$ cat config.mk
export PLATFORM = asap7
export DESIGN_NAME = fifo_reader
export DESIGN_NICKNAME = d
export VERILOG_FILES = /design/src/rtl/fifo_reader.sv
export SDC_FILE = /design/constraint.sdc
export NUM_CORES = 1
export LEC_CHECK = 0
export ABC_AREA = 0
export BUFFER_PORTS_ARGS = -buffer_cell BUFx2_ASAP7_75t_R
export CAP_MARGIN = 20
export CORE_MARGIN = 0.5
export CORE_UTILIZATION = 45
export CORNER = TC
export CTS_CLUSTER_SIZE = 40
export DETAILED_ROUTE_END_ITERATION = 7
export GPL_TIMING_DRIVEN = 0
export PLACE_DENSITY_LB_ADDON = 0.3
export SYNTH_ARGS = -nofsm -noshare
export SYNTH_HDL_FRONTEND = slang
export SYNTH_SLANG_ARGS = --single-unit
$ cat constraint.sdc
# times in ps, capacitances in fF
create_clock -name clk -period 570 [get_ports clk]
set_clock_uncertainty 10 [all_clocks]
set_input_delay 57 -clock clk [delete_from_list [all_inputs] [get_ports clk]]
set_output_delay 57 -clock clk [all_outputs]
set_load 2 [all_outputs]
$ cat src/rtl/fifo_reader.sv
// fifo_reader: drains a registered-output upstream fifo into a 2-entry
// in-order skid buffer and presents it as a valid/ready stream.
//
// Optional feature: define FIFO_READER_CNT_EN to add the word_cnt port,
// a wrapping count of delivered words.
//
// Ports
//   clk      in   rising-edge clock
//   rst      in   synchronous active-high reset
//   f_empty  in   upstream fifo empty flag
//   f_dout   in   upstream fifo read data, valid the cycle after a read
//   f_rd_en  out  upstream read strobe (combinational)
//   flush    in   discard buffered and in-flight words
//   m_data   out  head of the skid buffer
//   m_valid  out  m_data holds a valid word
//   m_ready  in   downstream accepts m_data
//   word_cnt out  delivered-word count (FIFO_READER_CNT_EN only)
module fifo_reader #(
  parameter int unsigned D_SIZE = 32,
  parameter int unsigned CNT_W  = 32
) (
  input  logic              clk,
  input  logic              rst,
  input  logic              f_empty,
  input  logic [D_SIZE-1:0] f_dout,
  output logic              f_rd_en,
  input  logic              flush,
  output logic [D_SIZE-1:0] m_data,
  output logic              m_valid,
  input  logic              m_ready
`ifdef FIFO_READER_CNT_EN
  ,
  output logic [CNT_W-1:0]  word_cnt
`endif
);

  localparam int unsigned OCC_W = 2;
  localparam int unsigned LVL_W = 3;

  if (CNT_W == 0) begin : g_cnt_w_check
    $error("fifo_reader: CNT_W must be nonzero");
  end

  logic [OCC_W-1:0]  r_occ;
  logic              r_infl;
  logic              r_valid;
  logic [D_SIZE-1:0] r_buf0;
  logic [D_SIZE-1:0] r_buf1;

  logic [OCC_W-1:0]  w_occ_nxt;
  logic              w_infl_nxt;
  logic [D_SIZE-1:0] w_buf0_nxt;
  logic [D_SIZE-1:0] w_buf1_nxt;
  logic              w_pop;
  logic [LVL_W-1:0]  w_level;

  assign w_pop   = r_valid && m_ready;
  // Occupancy the buffer will have once the in-flight word lands and any
  // same-edge pop has happened; a new read is allowed only if it still fits.
  assign w_level = LVL_W'(r_occ) + LVL_W'(r_infl) - LVL_W'(w_pop);
  assign f_rd_en = !rst && !f_empty && !flush && (w_level < LVL_W'(2));

  assign m_data  = r_buf0;
  assign m_valid = r_valid;

  // Next buffer state: pop shifts the queue, then the in-flight word lands at the tail.
  always_comb begin
    w_occ_nxt  = r_occ;
    w_infl_nxt = f_rd_en;
    w_buf0_nxt = r_buf0;
    w_buf1_nxt = r_buf1;
    if (flush) begin
      w_occ_nxt  = '0;
      w_infl_nxt = 1'b0;
    end else begin
      if (w_pop) begin
        w_buf0_nxt = r_buf1;
        w_occ_nxt  = r_occ - OCC_W'(1);
      end
      if (r_infl) begin
        if (w_occ_nxt == '0) begin
          w_buf0_nxt = f_dout;
        end else begin
          w_buf1_nxt = f_dout;
        end
        w_occ_nxt = w_occ_nxt + OCC_W'(1);
      end
    end
  end

  // State registers.
  always_ff @(posedge clk) begin
    if (rst) begin
      r_occ   <= '0;
      r_infl  <= 1'b0;
      r_valid <= 1'b0;
      r_buf0  <= '0;
      r_buf1  <= '0;
    end else begin
      r_occ   <= w_occ_nxt;
      r_infl  <= w_infl_nxt;
      r_valid <= (w_occ_nxt != '0);
      r_buf0  <= w_buf0_nxt;
      r_buf1  <= w_buf1_nxt;
    end
  end

`ifdef FIFO_READER_CNT_EN
  logic [CNT_W-1:0] r_cnt;

  // Delivered-word counter; a pop during flush still counts.
  always_ff @(posedge clk) begin
    if (rst) begin
      r_cnt <= '0;
    end else begin
      r_cnt <= r_cnt + CNT_W'(w_pop);
    end
  end

  assign word_cnt = r_cnt;
`endif

endmodule

==> reports/metrics.cfg <==
[floorplanning]
chipWidth_um=11.7
core_area_sq_um=111
num_rows=39
die-area_sq_um=136
initial_utilization=0.460
io-pin-count=71
die_h_um=11.7

[power_and_ir_drop]
power_density_nw_per_um2=4570
ir_drop_mv=1.93
p_leak_nw=60.9

[synth]
synth_nets=449
seq_area_frac_synth=0.387
netlist_area_sq_um=51.3
post-synth-top-area-cell=DFFHQNx1
synth_cell_types=23
synthArstFlopShare=0
synth_top_area_share=0.387
yosysWarningCount=1
avgSynthCellArea_sq_um=0.124
synth_xor_area_frac=0
synth-seq-cells=68
synthSimpleGateAreaFrac=0.103
synth_fa_ha_area_frac=0
synth_comb_area_leader=compound AO/OA/AOI/OAI gates
synth_compound_area_frac=0.372
synth_area_leaders=DFFHQNx1, OA211x2, AO32x1, OR4x1, AO21x1
synth_cells=412
synth_ff_type=DFFHQNx1

[global_routing]
grt_pass1_wl_mm=1.85
grt_overflow=0
grt_max_degree=12
first_global_vias=4019
grt_usage=0.106

[timing]
finalSetupTns_ps=0
report.final.slew_viol_count=0
rsz0062_at_grt=false
finalSetupViolCount=0
finalCritPeriodShare=0.613
max_freq_ghz=2.86
post-route-min-period_ps=349
slew_headroom=0.815
tightest_slew_ps=59.2
finalHoldViolations=0

[worst_setup_path]
cpLargestDelayFamily=flip-flops
path_max_fanout=8
path_buf_inv=2
required_ps=503
crit_path_end_kind=output port
path_class=flop to output port
critPathMaxStageDelay_ps=78
crit_path_cell_trace=INVx1 -> OR3x1 -> AOI21x1 -> AND4x1 -> BUFx2
arrival_ps=282
cp-start-kind=flop
crit_slowest_cell=DFFHQNx1

[detailed_routing]
drc=0
wl_mm=1.19
vias_per_cell=7.75
vias=4470
drtIter0Drc=195
postRouteAntennaNets=0
wire_per_inst_um=2.06
first_pass_iters=4

[finish]
utilization=0.540
layout_common_cells=BUFx2, OA211x2, INVx1, DFFHQNx1, AO21x1
fin_nets=531
stdcell_area_sq_um=60.1
fill_cells=611
drive_above_1_share=0.491
area_delta_synth_final_pct=17.3
layout_commonest_cell=BUFx2
finalNonFillerCells=577
diodes=0

[cts]
clock-sinks=68
cts-root-buf=BUFx2
tritoncts=built
worstSkewPairLatency_ps=65
cts_setup_buffers=0
htree_num_levels=3
cts_max_path_buffers=2
cts_made_buffers=9
cts.repair.resized=0
path_clk_slew_ps=36

[placement]
post-dp-hpwl_um=828
place_inst=560
gp_congestion=0.532
port_buffers=70
placed_area_sq_um=58.6

[hold_path]
worst_hold_path_type=primary input to flop

[run_status]
status=finished, final reports clean

[job]
cap_violations=0

logic make-up after synthesis:
logic type	after synthesis
AOI/OAI and AO/OA	173
buffers and inverters	120
DFF	68
and+or+nand+nor	51
worst reg2reg max path, stage delays in order, from the launching register on:
cell      delay (ps)
DFFHQNx1          77
INVx1             32
AND3x1            52
BUFx2             44
OA211x2           35
OA211x2           26
cells in the mapped netlist (2+ instances only):
| library cell | number |
|---|---|
| OR3x1 | 4 |
| AO21x1 | 35 |
| OR2x2 | 2 |
| OA21x2 | 5 |
| BUFx2 | 39 |
| AO32x1 | 33 |
| BUFx3 | 3 |
| AND4x1 | 3 |
| AND2x2 | 2 |
| INVx2 | 3 |
| OA211x2 | 98 |
| OR4x1 | 32 |
| NOR3x1 | 3 |
| DFFHQNx1 | 68 |
| INVx1 | 70 |
| BUFx6f | 5 |
per-layer routing:
metal | track usage | up-vias | routed length, um
M7 | 0 | - | 0
M6 | 0 | 0 | 0
M5 | 0.0333 | 0 | 33
M4 | 0.0260 | 55 | 130
M3 | 0.208 | 326 | 576
M2 | 0.253 | 2383 | 448
M1 | - | 1706 | -
layout make-up:
class	instances	area, sq um	share of cell area
Multi-Input combinational cell	224	24.4	0.405
Sequential cell	68	19.8	0.330
Timing Repair Buffer	71	5.18	0.0861
Buffer	47	3.83	0.0638
Inverter	73	3.24	0.0538
Tap cell	78	2.27	0.0378
Clock buffer	13	1.21	0.0201
Clock inverter	3	0.219	0.00364
power breakdown:
group	leakage [nW]	switching [mW]	internal [mW]
Sequential	15.0	0.00131	0.145
Combinational	44.4	0.0204	0.0201
Clock	1.59	0.0516	0.0359
registers in the layout, indices dropped and copies added, names as in the netlist:
| name | count |
|---|---|
| m_data | 32 |
| r_buf1 | 32 |
| r_occ | 2 |
| m_valid | 1 |
| r_infl | 1 |
through the flow:
step | power (mW) | setup slack [ps] | hold WS (ps)
6_report | 0.275 | 221 | 13.3
5_1_grt | 0.281 | 208 | 7.98
4_1_cts | 0.275 | 222 | 10.6
3_5_place_dp | 0.193 | 287 | 59.5
3_3_place_gp | 0.193 | 287 | 57.9
2_1_floorplan | 0.181 | 315 | 55.4
worst paths after layout:
| kind | startpoint | end | slack (ps) | cells after the start |
|---|---|---|---|---|
| setup / recovery | r_occ[0] | f_rd_en | 221 | 5 |
| hold / removal | rst | r_buf1[17] | 13 | 3 |
| setup reg to reg | r_occ[0] | m_data[19] | 279 | 5 |
| hold reg to reg | r_buf1[17] | r_buf1[17] | 59 | 2 |
timing repair:
item / in CTS / in global routing
hold endpoints to repair: 1 / 0
setup endpoints to repair: 0 / 0
hold buffers: 1 / 0
Power figures use the tool's default switching activity.
